## src/rtl/sram_req_adapter_pkg.sv

```systemverilog
// sram_req_adapter_pkg
//   Shared constants and helpers for the SRAM request adapter slice.
//   SRAM_RD_LATENCY : edges from SRAM sampling a read to dout0 being valid.
//   req_op_e        : request opcode as carried on req_we.
//   cnt_width()     : bits needed to hold a count of 0..depth.
//   ptr_width()     : bits needed to index depth entries (at least 1).
package sram_req_adapter_pkg;

   localparam int SRAM_RD_LATENCY = 1;

   typedef enum logic {
      OP_RD = 1'b0,
      OP_WR = 1'b1
   } req_op_e;

   function automatic int cnt_width(input int depth);
      return $clog2(depth + 1);
   endfunction

   function automatic int ptr_width(input int depth);
      return (depth > 1) ? $clog2(depth) : 1;
   endfunction

endpackage

```

## src/rtl/sram_req_adapter_if.sv

```systemverilog
// sram_req_adapter_if
//   Bundles the request channel, response channel and SRAM pin group of the
//   adapter. The slave modport is the adapter's view; the master modport is
//   the view of whoever drives requests, consumes responses and models the
//   SRAM (dout0).
//   Request : req_valid, req_ready, req_we, req_addr, req_wdata
//   Response: rsp_valid, rsp_ready, rsp_rdata
//   SRAM    : csb0, web0, addr0, din0, dout0
interface sram_req_adapter_if #(
   parameter int DATA_WIDTH = 2,
   parameter int ADDR_WIDTH = 4
);
   logic                  req_valid;
   logic                  req_ready;
   logic                  req_we;
   logic [ADDR_WIDTH-1:0] req_addr;
   logic [DATA_WIDTH-1:0] req_wdata;
   logic                  rsp_valid;
   logic                  rsp_ready;
   logic [DATA_WIDTH-1:0] rsp_rdata;
   logic                  csb0;
   logic                  web0;
   logic [ADDR_WIDTH-1:0] addr0;
   logic [DATA_WIDTH-1:0] din0;
   logic [DATA_WIDTH-1:0] dout0;

   modport slave (
      input  req_valid, req_we, req_addr, req_wdata, rsp_ready, dout0,
      output req_ready, rsp_valid, rsp_rdata, csb0, web0, addr0, din0
   );

   modport master (
      output req_valid, req_we, req_addr, req_wdata, rsp_ready, dout0,
      input  req_ready, rsp_valid, rsp_rdata, csb0, web0, addr0, din0
   );
endinterface

```

## src/rtl/sram_rsp_fifo.sv

```systemverilog
// sram_rsp_fifo
//   Small circular response buffer for captured SRAM read data.
//   clk0      : clock
//   rst0      : asynchronous active-high reset (pointers and count only)
//   push      : write push_data at the tail
//   push_data : data to store
//   pop       : drop the head entry (ignored while empty)
//   head_data : entry at the head; meaningless while count == 0
//   count     : number of valid entries, 0..DEPTH
module sram_rsp_fifo
   import sram_req_adapter_pkg::*;
#(
   parameter int DATA_WIDTH = 2,
   parameter int DEPTH      = 2
) (
   input  logic                          clk0,
   input  logic                          rst0,
   input  logic                          push,
   input  logic [DATA_WIDTH-1:0]         push_data,
   input  logic                          pop,
   output logic [DATA_WIDTH-1:0]         head_data,
   output logic [cnt_width(DEPTH)-1:0]   count
);

   localparam int PW = ptr_width(DEPTH);

   logic [DATA_WIDTH-1:0] mem [DEPTH];
   logic [PW-1:0]         wr_ptr;
   logic [PW-1:0]         rd_ptr;
   logic                  do_pop;

   // Explicit wrap compare so non-power-of-2 depths index correctly.
   function automatic logic [PW-1:0] nxt(input logic [PW-1:0] p);
      return (p == PW'(DEPTH - 1)) ? '0 : p + 1'b1;
   endfunction

   assign do_pop    = pop && (count != '0);
   assign head_data = mem[rd_ptr];

   // Storage is deliberately left unreset.
   always_ff @(posedge clk0) begin
      if (push) mem[wr_ptr] <= push_data;
   end

   always_ff @(posedge clk0 or posedge rst0) begin
      if (rst0) begin
         wr_ptr <= '0;
         rd_ptr <= '0;
         count  <= '0;
      end else begin
         if (push)   wr_ptr <= nxt(wr_ptr);
         if (do_pop) rd_ptr <= nxt(rd_ptr);
         if (push && !do_pop)      count <= count + 1'b1;
         else if (!push && do_pop) count <= count - 1'b1;
      end
   end

endmodule

```

## src/rtl/sram_req_adapter.sv

```systemverilog
// sram_req_adapter
//   Turns a valid/ready request stream into single-port SRAM pin activity and
//   returns read data through a credit-protected response FIFO.
//   clk0 : clock shared with the SRAM
//   rst0 : asynchronous active-high reset
//   bus  : request channel, response channel and SRAM pins (slave view)
//   SRAM pins are combinational from the request channel, so the SRAM samples
//   a request on the same edge that accepts it. Read data is captured
//   SRAM_RD_LATENCY edges later. A read is only accepted when a FIFO slot is
//   guaranteed for it, counting reads still in flight.
module sram_req_adapter
   import sram_req_adapter_pkg::*;
#(
   parameter int DATA_WIDTH = 2,
   parameter int ADDR_WIDTH = 4,
   parameter int RSP_DEPTH  = 2
) (
   input  logic                clk0,
   input  logic                rst0,
   sram_req_adapter_if.slave   bus
);

   localparam int CW = cnt_width(RSP_DEPTH);

   req_op_e                   op;
   logic                      accept;
   logic                      rd_acc;
   logic                      req_rdy;
   logic                      pop;
   logic                      rsp_vld;
   logic [CW-1:0]             count;
   logic [CW:0]               used;
   logic [SRAM_RD_LATENCY-1:0] rd_q;     // reads accepted, awaiting dout0
   logic                      rd_inflight;
   logic [ADDR_WIDTH-1:0]     addr;
   logic [DATA_WIDTH-1:0]     head;

   assign op     = req_op_e'(bus.req_we);
   assign accept = bus.req_valid && req_rdy;
   assign rd_acc = accept && (op == OP_RD);

   // Every in-flight read already owns a FIFO slot.
   assign used    = (CW+1)'(count) + (CW+1)'($countones(rd_q));
   assign rsp_vld = (count != '0);
   assign pop     = rsp_vld && bus.rsp_ready;
   // A pop this edge frees a slot, so rsp_ready feeds req_ready directly;
   // this keeps back-to-back reads at full rate with a 2-entry FIFO.
   assign req_rdy = !rst0 && ((used < (CW+1)'(RSP_DEPTH)) || pop);

   assign rd_inflight = rd_q[SRAM_RD_LATENCY-1];

   always_ff @(posedge clk0 or posedge rst0) begin
      if (rst0) rd_q <= '0;
      else      rd_q <= SRAM_RD_LATENCY'({rd_q, rd_acc});
   end

   sram_rsp_fifo #(
      .DATA_WIDTH (DATA_WIDTH),
      .DEPTH      (RSP_DEPTH)
   ) u_fifo (
      .clk0      (clk0),
      .rst0      (rst0),
      .push      (rd_inflight),
      .push_data (bus.dout0),
      .pop       (pop),
      .head_data (head),
      .count     (count)
   );

   assign addr          = bus.req_addr;
   assign bus.addr0     = addr;
   assign bus.din0      = bus.req_wdata;
   assign bus.csb0      = !accept;
   assign bus.web0      = !(accept && (op == OP_WR));
   assign bus.req_ready = req_rdy;
   assign bus.rsp_valid = rsp_vld;
   assign bus.rsp_rdata = head;

endmodule

```

## src/flat_wrapper.sv

```systemverilog
// flat-port wrapper written by rule: the top's interface ports become plain ports
module sram_req_adapter_flat import sram_req_adapter_pkg::*;
#(
   parameter int DATA_WIDTH = 2,
   parameter int ADDR_WIDTH = 4,
   parameter int RSP_DEPTH  = 2
)
  (clk0, rst0, bus_req_valid, bus_req_we, bus_req_addr, bus_req_wdata, bus_rsp_ready, bus_dout0, bus_req_ready, bus_rsp_valid, bus_rsp_rdata, bus_csb0, bus_web0, bus_addr0, bus_din0);
  sram_req_adapter_if #(.DATA_WIDTH(DATA_WIDTH), .ADDR_WIDTH(ADDR_WIDTH)) bus_i ();
  input  logic clk0;
  input  logic rst0;
  input wire logic [$bits(bus_i.req_valid)-1:0] bus_req_valid;
  input wire logic [$bits(bus_i.req_we)-1:0] bus_req_we;
  input wire logic [$bits(bus_i.req_addr)-1:0] bus_req_addr;
  input wire logic [$bits(bus_i.req_wdata)-1:0] bus_req_wdata;
  input wire logic [$bits(bus_i.rsp_ready)-1:0] bus_rsp_ready;
  input wire logic [$bits(bus_i.dout0)-1:0] bus_dout0;
  output wire logic [$bits(bus_i.req_ready)-1:0] bus_req_ready;
  output wire logic [$bits(bus_i.rsp_valid)-1:0] bus_rsp_valid;
  output wire logic [$bits(bus_i.rsp_rdata)-1:0] bus_rsp_rdata;
  output wire logic [$bits(bus_i.csb0)-1:0] bus_csb0;
  output wire logic [$bits(bus_i.web0)-1:0] bus_web0;
  output wire logic [$bits(bus_i.addr0)-1:0] bus_addr0;
  output wire logic [$bits(bus_i.din0)-1:0] bus_din0;
  assign bus_i.req_valid = bus_req_valid;
  assign bus_i.req_we = bus_req_we;
  assign bus_i.req_addr = bus_req_addr;
  assign bus_i.req_wdata = bus_req_wdata;
  assign bus_i.rsp_ready = bus_rsp_ready;
  assign bus_i.dout0 = bus_dout0;
  assign bus_req_ready = bus_i.req_ready;
  assign bus_rsp_valid = bus_i.rsp_valid;
  assign bus_rsp_rdata = bus_i.rsp_rdata;
  assign bus_csb0 = bus_i.csb0;
  assign bus_web0 = bus_i.web0;
  assign bus_addr0 = bus_i.addr0;
  assign bus_din0 = bus_i.din0;
  sram_req_adapter #(.DATA_WIDTH(DATA_WIDTH), .ADDR_WIDTH(ADDR_WIDTH), .RSP_DEPTH(RSP_DEPTH)) u_core (.clk0(clk0), .rst0(rst0), .bus(bus_i));
endmodule
```

## config.mk

```make
export PLATFORM = asap7
export DESIGN_NAME = sram_req_adapter_flat
export DESIGN_NICKNAME = d
export VERILOG_FILES = /design/src/rtl/sram_req_adapter_pkg.sv /design/src/rtl/sram_req_adapter_if.sv /design/src/rtl/sram_rsp_fifo.sv /design/src/rtl/sram_req_adapter.sv /design/src/flat_wrapper.sv
export SDC_FILE = /design/constraint.sdc
export NUM_CORES = 1
export LEC_CHECK = 0
export ABC_AREA = 0
export BUFFER_PORTS_ARGS = -buffer_cell BUFx2_ASAP7_75t_R
export CORE_AREA = 1 1 5.1 5.3
export CORNER = BC
export DETAILED_ROUTE_END_ITERATION = 12
export DIE_AREA = 0 0 6.1 6.3
export PLACE_DENSITY = 0.76
export SLEW_MARGIN = 30
export SYNTH_ARGS = -nofsm -noshare
export SYNTH_HDL_FRONTEND = slang
export SYNTH_SLANG_ARGS = --single-unit
```

## constraint.sdc

```tcl
# times in ps, capacitances in fF
create_clock -name clk0 -period 170 [get_ports clk0]
set_clock_uncertainty 10 [all_clocks]
set_input_delay 17 -clock clk0 [delete_from_list [all_inputs] [get_ports clk0]]
set_output_delay 17 -clock clk0 [all_outputs]
set_load 2 [all_outputs]
```

**After elaboration in Yosys (flattened, before gate mapping)**

Memories as Yosys holds them, arrays and structs flattened.
Cells that the tools add are included.

- Add/sub/neg operators: 5
- Magnitude comparators: 1
- Multiplexer cells: 6
- Bitwise logic cells: 1
- Reductions and logical operators: 16

Operators with widths:

| kind | count |
|---|---|
| $logic_and A1 B1 Y1 | 8 |
| $logic_not A1 Y1 | 5 |
| $mux W1 | 4 |
| $mux W2 | 2 |
| $reduce_bool A2 Y1 | 2 |
| $add A2 B1 Y3 | 1 |
| $lt A3 B2 Y1 const B | 1 |
| $add A1 B1 Y1 const B | 2 |
| $add A2 B1 Y2 const B | 1 |
| $sub A2 B1 Y2 const B | 1 |
| $logic_or A1 B1 Y1 | 1 |
| $not A1 Y1 | 1 |

- Register bits after elaboration: 5
- Bits in writable memories: 4
- Input port bits: 13
- Output and inout bits: 12
- Logic and storage cells: 34
- Memories kept: 1

Memory list:

| memory | depth | bits a word | read ports | clocked after Yosys merged registers in | write ports | line | RTL |
|---|---|---|---|---|---|---|---|
| u_core.u_fifo.mem | 2 | 2 | 1 | 0 | 1 | sram_rsp_fifo.sv:27 | `logic [DATA_WIDTH-1:0] mem [DEPTH];` |

**Longest topological paths before layout**

Gate-level depths: netlist (run 1).

- Word-level depth: 7
- Gate-level depth with buffers: 5
- Depth with buffers taken out: 3

**Modules after synthesis**

From an unflattened synthesis (run 1), not the netlist that was laid out.

- Cell total of the unflattened synthesis: 64
- Area total of the unflattened synthesis: 7.859 µm²

By module, submodules not included:

| module | times used | cells each | area each (µm²) | sequential area each (µm²) |
|---|---|---|---|---|
| sram_rsp_fifo | 1 | 43 | 5.759 | 2.683 |
| sram_req_adapter | 1 | 21 | 2.100 | 0.379 |

**Least setup slack after synthesis (run 1)**

No wires, ideal clock.

- Path kind: register to output
- Start point: register u_core.u_fifo.count[0]
- End point: output bus_web0
- Arrival: 120.8 ps
- Data required time: 143.0 ps
- Slack: 22.2 ps
- Stages on the path, launching flop included: 5
- Buffers on the path: 1
- Cells stage by stage: DFFASRHQNx1 OA21x2 OA21x2 BUFx6f NAND3x1

- Cells in the longest elaborated chain, start to end: 7
- Elaborated cells on any way between the ends: 9
- Those cells by class: 1 x add/sub; 1 x order compare; 7 x reduce/logical

Ends and longest elaborated chain:

| item | line | RTL |
|---|---|---|
| start: declaration | sram_rsp_fifo.sv:22 | `output logic [cnt_width(DEPTH)-1:0] count` |
| start signal: assignment | sram_rsp_fifo.sv:53 | `if (push && !do_pop) count <= count + 1'b1;` |
| start signal: assignment | sram_rsp_fifo.sv:54 | `else if (!push && do_pop) count <= count - 1'b1;` |
| $add A2 B1 Y3 / $reduce_bool A2 Y1 (equally long branches) | sram_req_adapter.sv:43, sram_req_adapter.sv:44 |  |
| $lt A3 B2 Y1 / $logic_and A1 B1 Y1 (equally long branches) | sram_req_adapter.sv:48, sram_req_adapter.sv:45 |  |
| $logic_or A1 B1 Y1 (*) | sram_req_adapter.sv:48 | `assign req_rdy = !rst0 && ((used < (CW+1)'(RSP_DEPTH)) \|\| pop);` |
| $logic_and A1 B1 Y1 (*) | sram_req_adapter.sv:48 |  |
| net bus_req_ready | flat_wrapper.sv:18 | `output wire logic [$bits(bus_i.req_ready)-1:0] bus_req_ready;` |
| $logic_and A1 B1 Y1 (*) | sram_req_adapter.sv:39 | `assign accept = bus.req_valid && req_rdy;` |
| $logic_and A1 B1 Y1 (*) | sram_req_adapter.sv:74 | `assign bus.web0 = !(accept && (op == OP_WR));` |
| $logic_not A1 Y1 (*) | sram_req_adapter.sv:74 |  |
| end: declaration | flat_wrapper.sv:22 | `output wire logic [$bits(bus_i.web0)-1:0] bus_web0;` |

The timed path passes the listed nets; every way through them passes the cells marked *.

**Final worst setup path (run 1)**

- Start point: register u_core.u_fifo.count[0]
- End point: output bus_web0

- Cells in the longest elaborated chain, start to end: 7
- Elaborated cells on any way between the ends: 9
- Those cells by class: 1 x add/sub; 1 x order compare; 7 x reduce/logical

Ends and longest elaborated chain:

| item | line |
|---|---|
| $add A2 B1 Y3 / $reduce_bool A2 Y1 (equally long branches) | sram_req_adapter.sv:43, sram_req_adapter.sv:44 |
| $lt A3 B2 Y1 / $logic_and A1 B1 Y1 (equally long branches) | sram_req_adapter.sv:48, sram_req_adapter.sv:45 |
| $logic_or A1 B1 Y1 (*) | sram_req_adapter.sv:48 |
| $logic_and A1 B1 Y1 (*) | sram_req_adapter.sv:48 |
| $logic_and A1 B1 Y1 (*) | sram_req_adapter.sv:39 |
| $logic_and A1 B1 Y1 (*) | sram_req_adapter.sv:74 |
| $logic_not A1 Y1 (*) | sram_req_adapter.sv:74 |

Mark *: on every way between the ends. The rest lies on a longest branch, timed or not.

==> results of run 1 <==
[registers in the layout (all words and copies together) (netlist names)]
name and cells:
u_core.u_fifo.wr_ptr 1, u_core.u_fifo.rd_ptr 1, u_core.u_fifo.count 2, u_core.rd_inflight 1
u_core.u_fifo.mem 4
[worst reg2reg max path, delay by kind of cell (launching register included)]
family          cells  stage delay, ps
buf+inv             1              20
compound gates      1              25
simple gates        2              41
flops               1              43
[cells in the mapped netlist]
| master | instances |
|---|---|
| NAND2x1 | 9 |
| INVx1 | 7 |
| OA21x2 | 7 |
| BUFx2 | 6 |
| DFFASRHQNx1 | 5 |
| DFFHQNx1 | 4 |
| AND3x1 | 2 |
| AO21x1 | 2 |
| BUFx6f | 2 |
| OR2x2 | 2 |
| XNOR2x2 | 2 |
| AND2x2 | 1 |
| AND3x2 | 1 |
| AOI21x1 | 1 |
| NAND3x1 | 1 |
| OA211x2 | 1 |
| OR3x1 | 1 |
| TIEHIx1 | 1 |
| XOR2x2 | 1 |
[report_power, final]
group | switching (uW) | internal, uW | total [uW]
registers | 30.0 | 121 | 151
clock network | 27.5 | 31.1 | 58.6
logic | 48.4 | 79.2 | 128
total | 106 | 232 | 338
[routing by layer]
metal | vias to the layer above | part of all wire [%]
M1 | 205 | -
M2 | 262 | 36
M3 | 22 | 40
M4 | 17 | 13
M5 | 0 | 9.9
M6 | 0 | 0
M7 | - | 0
[logic make-up (layout without fill, tap and decap cells)]
family          after synthesis  count (layout)  share of synthesized area, %
simple gates                 17              17                          21.5
buf+inv                      15              32                          14.1
compound gates               11              11                          15.3
flops                         9               9                          41.8
xor+xnor                      3               3                          6.57
other cells                   1               5                         0.598
[area by class of cell]
cell class	instances	area share, %
inverter	7	3.22
timing repair buffer	21	16.7
multi-input combinational	31	33.4
tie	5	2.30
sequential	9	32.2
tap	30	9.19
clock buffer	4	3.06
[timing repair]
action                     CTS  global route
pin swaps                    1             0
hold endpoints to repair     8             0
setup endpoints to repair    1             1
hold buffers                 6             0
cloned                       0             0
resized for setup            1             0
[final timing paths]
kind                                               startpoint                            endpoint  slack [ps]
min in group asynchronous                                rst0    u_core.u_fifo.rd_ptr$_DFFE_PP0P_           7
max                        u_core.u_fifo.count[0]$_DFFE_PP0P_                            bus_web0           4
max reg2reg                u_core.u_fifo.count[0]$_DFFE_PP0P_  u_core.u_fifo.count[1]$_DFFE_PP0P_          28
min                                              bus_dout0[1]   u_core.u_fifo.mem[1][1]$_DFFE_PP_           6
max in group asynchronous                                rst0    u_core.u_fifo.wr_ptr$_DFFE_PP0P_         132
min reg2reg                 u_core.u_fifo.mem[1][1]$_DFFE_PP_   u_core.u_fifo.mem[1][1]$_DFFE_PP_          36
[through the flow]
step / hold WS [ps] / setup WS, ps
6_report: 6.26 / 3.53
3_5_place_dp: 15.6 / 30.1
5_1_grt: 4.92 / -0.163
4_1_cts: 5.77 / 3.35
2_1_floorplan: 4.66 / 22.2
3_3_place_gp: 15.8 / 30.8
==> summary.md, run 1 <==
The die covers 38.4 um2. The worst min-delay path category is input pin to register. Row generation in the floorplan step produced 15 rows.

The clock latency reported for the late side of the worst-skew pair is 28 ps, and the global-route track usage on M2 is 7.77%. The non-filler instance count after layout was 107. The power per unit of standard cell area works out to 35500 nW/um2.

The slowest stage of the critical path is the DFFASRHQNx1 cell. Of the cells placed in the final design, the portion with a size suffix greater than 1 is 51.9%. The share of the core filled with cells is 58.0%, and the delay of the slowest cell on the worst path is 44 ps. The type of origin of the critical path was a register. The mean post-synth cell area was 0.131 um2; the count of pins on the block boundary was 25. TritonCTS built the clock tree. STA puts the critical path data required time at 143 ps. The number of slew-limit violations in the final report came out at 0. In this run the static leakage power is 0.00524 uW. The total global routing overflow was 0.

The most frequent standard cell in the layout excluding fill and tap cells is BUFx2. The number of H-tree levels was 1. The run gives 16.4 um2 as the area of the core.

The final worst-path cycle share was 97.9%. For the worst setup path, the data arrival time is 139 ps. IR analysis of the VDD net gives a maximum drop of 9.12 mV.

The tree built by TritonCTS fans out to 9 sinks. The effective utilization at floorplan was 44.6%; the number of iterations in the first detailed-routing pass was 2. For this run, the top clock speed supported by timing is 6010 MHz.

The residual antenna-violating net count after detailed routing is 0, and the number of global-route vias before repair is 498. The synthesized design spends more area on one cell type than any other, namely DFFASRHQNx1. The clock passes through at most 2 buffers.

The nature of the critical path endpoint is an output pin. Post-CTS timing repair inserted 0 buffers for setup. Along the worst path, the maximum fanout reaches 4. The detailed router finished its first iteration with 8 violations. Buffers inserted during clock tree synthesis total 3.

For this run, global-route usage on M4 was measured as 3.56%. Area after detailed placement: 8.78 um2. The run gives 4.16% as the global-route usage over all layers. The tools report the library cell used as clock root buffer as BUFx2. Setup violations remaining at the end of the flow were counted as 0. Wires add up to 121 um. Sorting the synthesized cells by area gives the leading types as DFFASRHQNx1 26%, DFFHQNx1 16%, NAND2x1 11%.

The top cell types in the final layout, fill and taps aside, are 21 x BUFx2, 9 x NAND2x1, 7 x INVx1, 7 x OA21x2. Measured against its own limit, the worst slew margin works out to 87.1%. The run finished with clean final reports.

The smallest clock period supported by the final layout is computed as 166 ps. The floorplan step set the die width to 6.10 um. Of the post-synthesis cell area, the dominant cell type holds 25.9%.

The critical path goes through OA21x2, OA21x2, NAND3x1, BUFx3. The number of cells on the worst reg-to-reg path was 4; the count of fill cells added during filler insertion was 101. The placed wire-length estimate was 101 um. Clock-pin slew of the registers on the worst-case setup and hold paths: 13 ps. The first global-routing pass estimated 204 um of wire. The net count of the finished layout is 91.

At the pin with the least slew margin, the transition time is 41.4 ps. Pin count of the biggest net entering global routing: 7. Total area of sequential cells: 3.06 um2. Vertical die dimension: 6.30 um.

In the routed design, unresolved DRC markers number 0. The critical path is of the register to output pin type. In the detailed route, the total length drawn on M4 is 16 um. For the count of yosys warnings during synthesis, the log shows 1. The area occupied by multi-input gates was 3.18 um2. The max-cap check violation count came out at 0. For the post-synthesis instance area, the log shows 7.32 um2. The power consumption came out at 338 uW. In this design, the largest share of critical-path delay is due to flip-flops.

The cell count after placement was 97; the count of buffers inserted at the top-level ports was 12. For the number of failing hold endpoints at the final stage, the log shows 0. Summed over all nets, wire length on M3 after detailed routing comes to 49 um. The netlist uses 19 different library cells. The logic depth of the worst setup path including buffers is 4, and the number of buffers and inverters on the critical path is 1. After detailed routing, the average wire length per cell comes to 1.13 um. Setup repair after global routing could not meet its margin everywhere.

After global routing, the most crowded layer is M2. For the fraction of the yosys area taken by sequential cells, the log shows 41.8%. The number of synthesized register bits works out to 9.

Using the TritonRoute via totals, the vias-per-cell ratio works out to 4.73. Summed over all failing endpoints, the final setup total negative slack is 0 ps. Counting every instance in the synthesized netlist gives 56. The cell seen most often among critical-path stages is OA21x2. The run gives 506 as the vias after detailed routing. The sum of routed wire segments on M2 is 44 um, and the area of all placed cells without fillers is 9.52 um2. Global routing consumed, on the M3 layer, 6.59% of the routing resources. The area growth from synthesis to layout is 30.1%.

The congestion estimate from routability-driven global placement came to 0.528. The number of antenna diodes in the final layout is 0. The worst hold path depth is 3.
(Power assumes the default switching activity.)
==> run 2: changes to the inputs <==
CORE_AREA = unset   (was 1 1 5.1 5.3)
CORE_MARGIN = 1   (was unset)
CORE_UTILIZATION = 45   (was unset)
DIE_AREA = unset   (was 0 0 6.1 6.3)
PLACE_DENSITY = 0.77   (was 0.76)
==> run 2 against run 1 <==
  * Final area decreased by 0.61%
  * Utilization up 4.6 points
  * Clock power fell by 1%
  * Setup slack improved by 1.3 ps
  * Power fell by 0.18%
  * Cell count shrank 1.9%
  * Sequential share of layout area grew 0.20 points
  * Via count fell by 6.1%
  * Wire length fell by 9.9%
  * Non-clock buffer count is the same
  * Clock-buffer cell count stayed put
  * Global-route usage is 0.20 points higher
==> summary.md, run 2 (same netlist as run 1, synthesis figures left out) <==
The achievable frequency was 6050 MHz (+0.76%); the total global routing overflow was 0 (unchanged). The number of slew-limit violations in the final report was 0 (unchanged); the fraction of final layout cells with drive strength greater than 1 was 51.9% (unchanged). The logic depth of the worst setup path including buffers was 4 (unchanged); the detailed-route vias per instance was 4.52 (-4.3%).

The clock latency reported for the late side of the worst-skew pair was 28 ps (about the same). Setup repair after global routing could not meet its margin everywhere. The run gives 0 (unchanged) as the DRC violation count after routing. The sum of routed wire segments on M2 came out at 36 um (-18%). The worst hold path depth was 3 (unchanged). The area of the core is 15.1 um2 (-7.9%), and the final worst-path cycle share is 97.2% (-0.74 points). Number of sinks driven by the clock tree: 9 (unchanged).

The wire length of the first global-routing pass is 190 um (-6.9%), and the count of nets after finishing is 91 (unchanged). The die width works out to 6.03 um (-1.1%). The sum of M3 wire segment lengths after detailed routing was 45 um (-8.2%); the area after detailed placement was 8.72 um2 (-0.66%). The residual antenna-violating net count after detailed routing was 0 (unchanged).

The final count of negative-setup-slack endpoints is 0 (unchanged), and the pin count of the biggest net entering global routing is 7 (unchanged). TritonCTS built the clock tree. Fraction of power consumed by combinational cells: 37.8% (about the same). The logs give 6.22 ps (-0.0403 ps) for the final worst hold slack and 17.2% (-0.2 points) for the relative contribution of the clock network to total power. The cell seen most often among critical-path stages is OA21x2. The number of buffers and inverters on the critical path works out to 1 (unchanged). Clock buffer count from CTS: 3 (unchanged). The global-route track usage on M2 was 7.73% (-0.038 points); the clock-pin slew of the registers on the worst-case setup and hold paths was 13 ps (about the same). In the layout the commonest cells are 21 x BUFx2, 9 x NAND2x1, 7 x INVx1, 7 x OA21x2. The count of buffers inserted at the top-level ports works out to 12 (unchanged). The global-route track usage on M4 was 3.34% (-0.21 points); the post-CTS setup buffer count was 0 (unchanged). Power dissipated by switching net loads: 105 uW (-0.62%). Power per unit of standard cell area: 35600 nW/um2 (+0.43%). The signal on the critical path passes through OA21x2, OA21x2, NAND3x1, BUFx3. STA classifies the critical path startpoint as a register. For the count of pins on the block boundary, the log shows 25 (unchanged). For the number of antenna diodes, the log shows 0 (unchanged). The nature of the critical path endpoint was an output pin. The global-route usage over all layers came out at 4.37% (+0.20 points).

The run finished with clean final reports. The effective utilization at floorplan came out at 48.5% (+3.8 points). The data arrival time of the worst path was 138 ps (about the same).

The final sum of negative setup slack was 0 ps (unchanged). The vias after detailed routing was 475 (-6.1%). The delay of the slowest cell on the worst path works out to 43 ps (about the same). The worst IR drop on VDD came out at 9.37 mV (+2.7%). The run gives 9.46 um2 (-0.61%) as the area of all placed cells without fillers. The most frequent standard cell in the layout excluding fill and tap cells was BUFx2. The tools report the total wire length as 109 um (-9.9%). The maximum fanout along the worst path was 4 (unchanged); the max-cap check violation count was 0 (unchanged). In this run the worst hold path is classified as input pin to register. The number of flip-flops in the largest register is 4 (unchanged). The number of iterations in the first detailed-routing pass was 2 (unchanged). The tools report the row count as 14 (-1). The vertical die dimension came out at 6.03 um (-4.3%). The final critical path time including I/O delays and setup is 165 ps (-1.26 ps), and the number of cells on the worst reg-to-reg path is 4 (unchanged). The proportion of total power due to net switching was 31.2% (-0.14 points). For the die outline area, the log shows 36.4 um2 (-5.3%). The average wire length per cell after detail routing is 1.04 um (-8.2%), and the worst slew margin relative to its limit is 87.1% (about the same).

The slew at the pin with the worst max-slew slack came out at 41.3 ps (-0.0463 ps). For the placer's final routability congestion estimate, the log shows 0.548 (+3.7%). For the M3 usage, the log shows 7.40% (+0.81 points). The tools report the placed wire-length estimate as 92.4 um (-8.5%). The leakage power total is 0.00524 uW (unchanged). For the buffer levels on the longest clock path, the log shows 2 (unchanged). After global routing, the most crowded layer is M2. The power consumption is 337 uW (-0.18%), and the data required time at the worst endpoint is 143 ps (about the same).

The largest registers in the layout are u_core.u_fifo.mem (4), u_core.u_fifo.count (2). The tree is rooted in a BUFx2. The logs give 1 (-7) for the detailed router's first-iteration violation count and 1 (unchanged) for the number of H-tree levels. Compared with the post-synthesis result, the final layout area differs by 29.3%. The register with the highest flop count was u_core.u_fifo.mem.

Broken down by cell family, the worst path's largest delay share belongs to flip-flops. The slowest stage of the critical path is the DFFASRHQNx1 cell. The tools report the share of the core filled with cells as 62.6% (+4.6 points). The fraction of power consumed by sequential logic was 45.0% (+0.2 points). The critical path is of the register to output pin type. The number of failing hold endpoints at the final stage was 0 (unchanged); the internal power component was 232 uW (about the same). The number of global-route vias before repair was 468 (-6.0%); the total length of routed M4 wires was 17 um (+6.3%).
-- run 2: cell counts in the layout (fill, tap and decap cells not counted) --
No cell type changed its count.
-- run 2: cell type report --
class	instances	area, um2
inverters	7	0.306
tie cells	5	0.219
clock buffers	4	0.292
repair buffers	21	1.59
multi-input cells	31	3.18
fillers	92	5.64
flip-flops and latches	9	3.06
well taps	28	0.816
-- run 2: per-stage QoR --
step                      setup slack, ps  cells
after floorplan                      22.2     60
after global placement               31.1     95
after detailed placement             30.6     95
after CTS                            4.07    105
after global routing               -0.220    105
final                                4.79    105
-- run 2: what timing repair did --
action	CTS	global route
hold buffers	6	0
pin swaps	1	0
endpoints found under the hold margin	8	0
resized for setup	1	0
setup endpoints to repair	1	1
-- run 2: path summary, 6_finish.rpt --
check	to	slack (ps)	start
worst min-delay path	u_core.u_fifo.mem[1][1]$_DFFE_PP_	6	bus_dout0[1]
max in group asynchronous	u_core.u_fifo.count[0]$_DFFE_PP0P_	133	rst0
worst max register to register	u_core.u_fifo.count[1]$_DFFE_PP0P_	29	u_core.u_fifo.count[0]$_DFFE_PP0P_
min in group asynchronous	u_core.u_fifo.rd_ptr$_DFFE_PP0P_	7	rst0
worst min register to register	u_core.u_fifo.mem[1][1]$_DFFE_PP_	36	u_core.u_fifo.mem[1][1]$_DFFE_PP_
worst max-delay path	bus_web0	5	u_core.rd_inflight$_DFF_PP0_
-- run 2: power groups by stage --
| stage | clock network, uW | logic, uW | registers [uW] |
|---|---|---|---|
| finish | 57.9 | 127 | 152 |
| global route | 61.7 | 135 | 154 |
| CTS | 58.8 | 129 | 152 |
| detailed placement | 0 | 125 | 154 |
| global placement | 0 | 124 | 153 |
| floorplan | 0 | 101 | 153 |
-- run 2: layer usage --
metal / part of all wire [%] / up-vias
M1: - / 205
M2: 33 / 226
M3: 41 / 25
M4: 16 / 17
M5: 9.2 / 2
M6: 0 / 0
M7: 0 / -
-- run 2: worst reg2reg max path, delay by kind of cell (launching register included) --
kind	cells	stage delay [ps]
AO/OA/AOI/OAI	1	25
buffers and inverters	1	20
flip-flops	1	43
AND/OR/NAND/NOR	2	40
==> run 3: changes to the inputs <==
clock period = 200 ps   (was 170 ps; I/O delays follow)
==> run 3 against run 2 <==
  * Sequential power fell by 14%
  * Critical path type unchanged
  * Flip-flop and latch count did not move
  * Largest cell class unchanged
  * Register-to-register slack improved by 14 ps
  * Via count rose by 2.3%
  * First-iteration DRC count did not move
  * Clock-buffer cell count did not move
  * Clock power fell by 13%
  * Setup slack improved by 3.1 ps
  * Final area fell by 2.9%
==> summary.md, run 3 (same netlist as run 1, synthesis figures left out) <==
The flow ran to the end, and the final reports show no timing, DRC or antenna violations. The fraction of final layout cells with drive strength greater than 1 was 50.0% (-1.9 points); the area of all placed cells without fillers was 9.19 um2 (-2.9%). For this run, the top clock speed supported by timing is 5210 MHz. Nature of the critical path endpoint: an output pin. The number of antenna diodes was 0 (unchanged); the number of flip-flops in the largest register was 4 (unchanged).

The tools report the total length of routed M4 wires as 15 um (-12%). The run gives 0 (unchanged) as the number of failing hold endpoints at the final stage. The final count of negative-setup-slack endpoints was 0 (unchanged).

Setup repair after global routing left no endpoint under its margin. The average wire length per cell after detail routing was 1.13 um (+8.6%). For the DRC violation count after routing, the log shows 0 (unchanged). Count of buffers inserted at the top-level ports: 12 (unchanged). The tools report the clock buffer count from CTS as 3 (unchanged).

Area of the core: 15.1 um2 (unchanged). The tools report the sum of routed wire segments on M2 as 39 um (+8.3%). The area after detailed placement is 8.46 um2 (-3.0%). The hold-fix buffer count after cts was 6 (unchanged). The tools report the relative contribution of the clock network to total power as 17.6% (+0.4 points).

The max-cap check violation count came out at 0 (unchanged). The global-route usage over all layers is 4.30% (-0.063 points). The proportion of total power due to net switching is 31.6% (+0.40 points), and the detailed-route vias per instance is 4.76 (+5.3%). The run gives 49 um (+8.9%) as the sum of M3 wire segment lengths after detailed routing. The logs give 88 (-3.3%) for the count of nets after finishing and 0.518 (-5.6%) for the placer's final routability congestion estimate. STA classifies the critical path startpoint as a register.

The logs give 9 (unchanged) for the number of sinks driven by the clock tree and 0 ps (unchanged) for the final sum of negative setup slack. The critical path in this run is classified as register to output pin. The residual antenna-violating net count after detailed routing was 0 (unchanged); the count of pins on the block boundary was 25 (unchanged).

For the post-CTS setup buffer count, the log shows 0 (unchanged). The clock latency reported for the late side of the worst-skew pair was 28 ps (about the same). The total wire length is 115 um (+5.5%), and the wire length of the first global-routing pass is 186 um (-2.1%). The logs give 0 (unchanged) for the number of slew-limit violations in the final report and 170 ps (+27 ps) for the data required time at the worst endpoint.

The vertical die dimension works out to 6.03 um (unchanged). The effective utilization at floorplan is 48.5% (unchanged), and the final critical path time including I/O delays and setup is 192 ps. In the layout the commonest cells are 22 x BUFx2, 9 x NAND2x1, 7 x INVx1, 7 x OA21x2. The slew at the pin with the worst max-slew slack is 44.4 ps (+3.03 ps), and the internal power component is 195 uW (-16%). Number of global-route vias before repair: 486 (+3.8%).

The maximum fanout along the worst path works out to 5 (+1). The vias after detailed routing is 486 (+2.3%). Clock tree synthesis selected as its root buffer the cell BUFx2. The count of fill cells added during filler insertion came out at 89 (-3.3%).

The die outline area was 36.4 um2 (unchanged); the total global routing overflow was 0 (unchanged). The logs give 90.3 uW (-14%) for the power dissipated by switching net loads and 0 (-1) for the number of instances resized during post-cts repair. The logs give 36.8% (-1.0 points) for the fraction of power consumed by combinational cells and 2 (unchanged) for the buffer levels on the longest clock path. The worst slew margin relative to its limit is 86.1% (-0.95 points).

For the placed wire-length estimate, the log shows 93.8 um (+1.5%). The most frequent standard cell in the layout excluding fill and tap cells was BUFx2. The largest registers in the layout are u_core.u_fifo.mem (4), u_core.u_fifo.count (2).

The logs give 7 (unchanged) for the pin count of the biggest net entering global routing and 7.38 mV (-21%) for the worst IR drop on VDD. The clock-pin slew of the registers on the worst-case setup and hold paths was 13 ps (about the same). The fraction of power consumed by sequential logic was 45.6% (+0.6 points); the die width was 6.03 um (unchanged). The leakage power total came out at 0.00482 uW (-8.0%). The register with the most flip-flops in the final layout is u_core.u_fifo.mem. The number of H-tree levels came out at 1 (unchanged). The detailed router's first-iteration violation count came out at 1 (unchanged). The worst min-delay path category was input pin to register. The row count came out at 14 (unchanged). The number of iterations in the first detailed-routing pass was 2 (unchanged); the final worst-path cycle share was 96.0%.

Compared with the post-synthesis result, the final layout area differs by 25.5%. Data arrival time of the worst path: 162 ps (+24 ps). TritonCTS built the clock tree. The power per unit of standard cell area came out at 31100 nW/um2 (-13%).
[run 3: metrics by stage]
stage               hold slack [ps]  worst slack (ps)  util [%]  std cells  power (uW)
finish                         9.14              7.93      60.8        102         285
global route                   8.50              2.91      60.8        102         295
CTS                            8.81              7.81      60.8        102         288
detailed placement             18.6              40.7      56.0         92         236
global placement               18.7              41.4      56.0         92         234
floorplan                      7.66              49.2         -         60         215
[run 3: path summary, 6_finish.rpt]
kind / from / slack, ps / endpoint / cells past startpoint
max in group asynchronous: rst0 / 160 / u_core.u_fifo.wr_ptr$_DFFE_PP0P_ / 4
worst min-delay path: bus_dout0[1] / 9 / u_core.u_fifo.mem[1][1]$_DFFE_PP_ / 3
worst min register to register: u_core.u_fifo.mem[1][1]$_DFFE_PP_ / 36 / u_core.u_fifo.mem[1][1]$_DFFE_PP_ / 2
min in group asynchronous: rst0 / 9 / u_core.u_fifo.rd_ptr$_DFFE_PP0P_ / 4
worst max-delay path: u_core.u_fifo.count[0]$_DFFE_PP0P_ / 8 / bus_web0 / 4
worst max register to register: u_core.u_fifo.count[1]$_DFFE_PP0P_ / 44 / u_core.rd_inflight$_DFF_PP0_ / 4
[run 3: cell type report]
class | instances | area (um2) | area share [%]
multi-input combinational | 31 | 3.18 | 34.6
sequential | 9 | 3.06 | 33.3
timing repair buffer | 18 | 1.31 | 14.3
tap | 28 | 0.816 | 8.89
inverter | 7 | 0.306 | 3.33
clock buffer | 4 | 0.292 | 3.17
tie | 5 | 0.219 | 2.38
[run 3: power by group through the flow]
stage / sequential (uW) / combinational (uW) / clock, uW
6_report: 130 / 105 / 50.2
5_1_grt: 133 / 110 / 53.1
4_1_cts: 131 / 106 / 51.0
3_5_place_dp: 132 / 103 / 0
3_3_place_gp: 132 / 102 / 0
2_1_floorplan: 130 / 85.7 / 0
[run 3: worst max-delay path: stages (launching register included)]
cell and delay [ps]:
DFFASRHQNx1 56, OA21x2 24, OA21x2 21, NAND3x1 14, BUFx2 17
[run 3: routing by layer]
layer  global-route usage [%]  up-vias
M1                          -      199
M2                       6.98      245
M3                       7.68       22
M4                       3.22       18
M5                       3.56        2
M6                      0.187        0
M7                          0        -
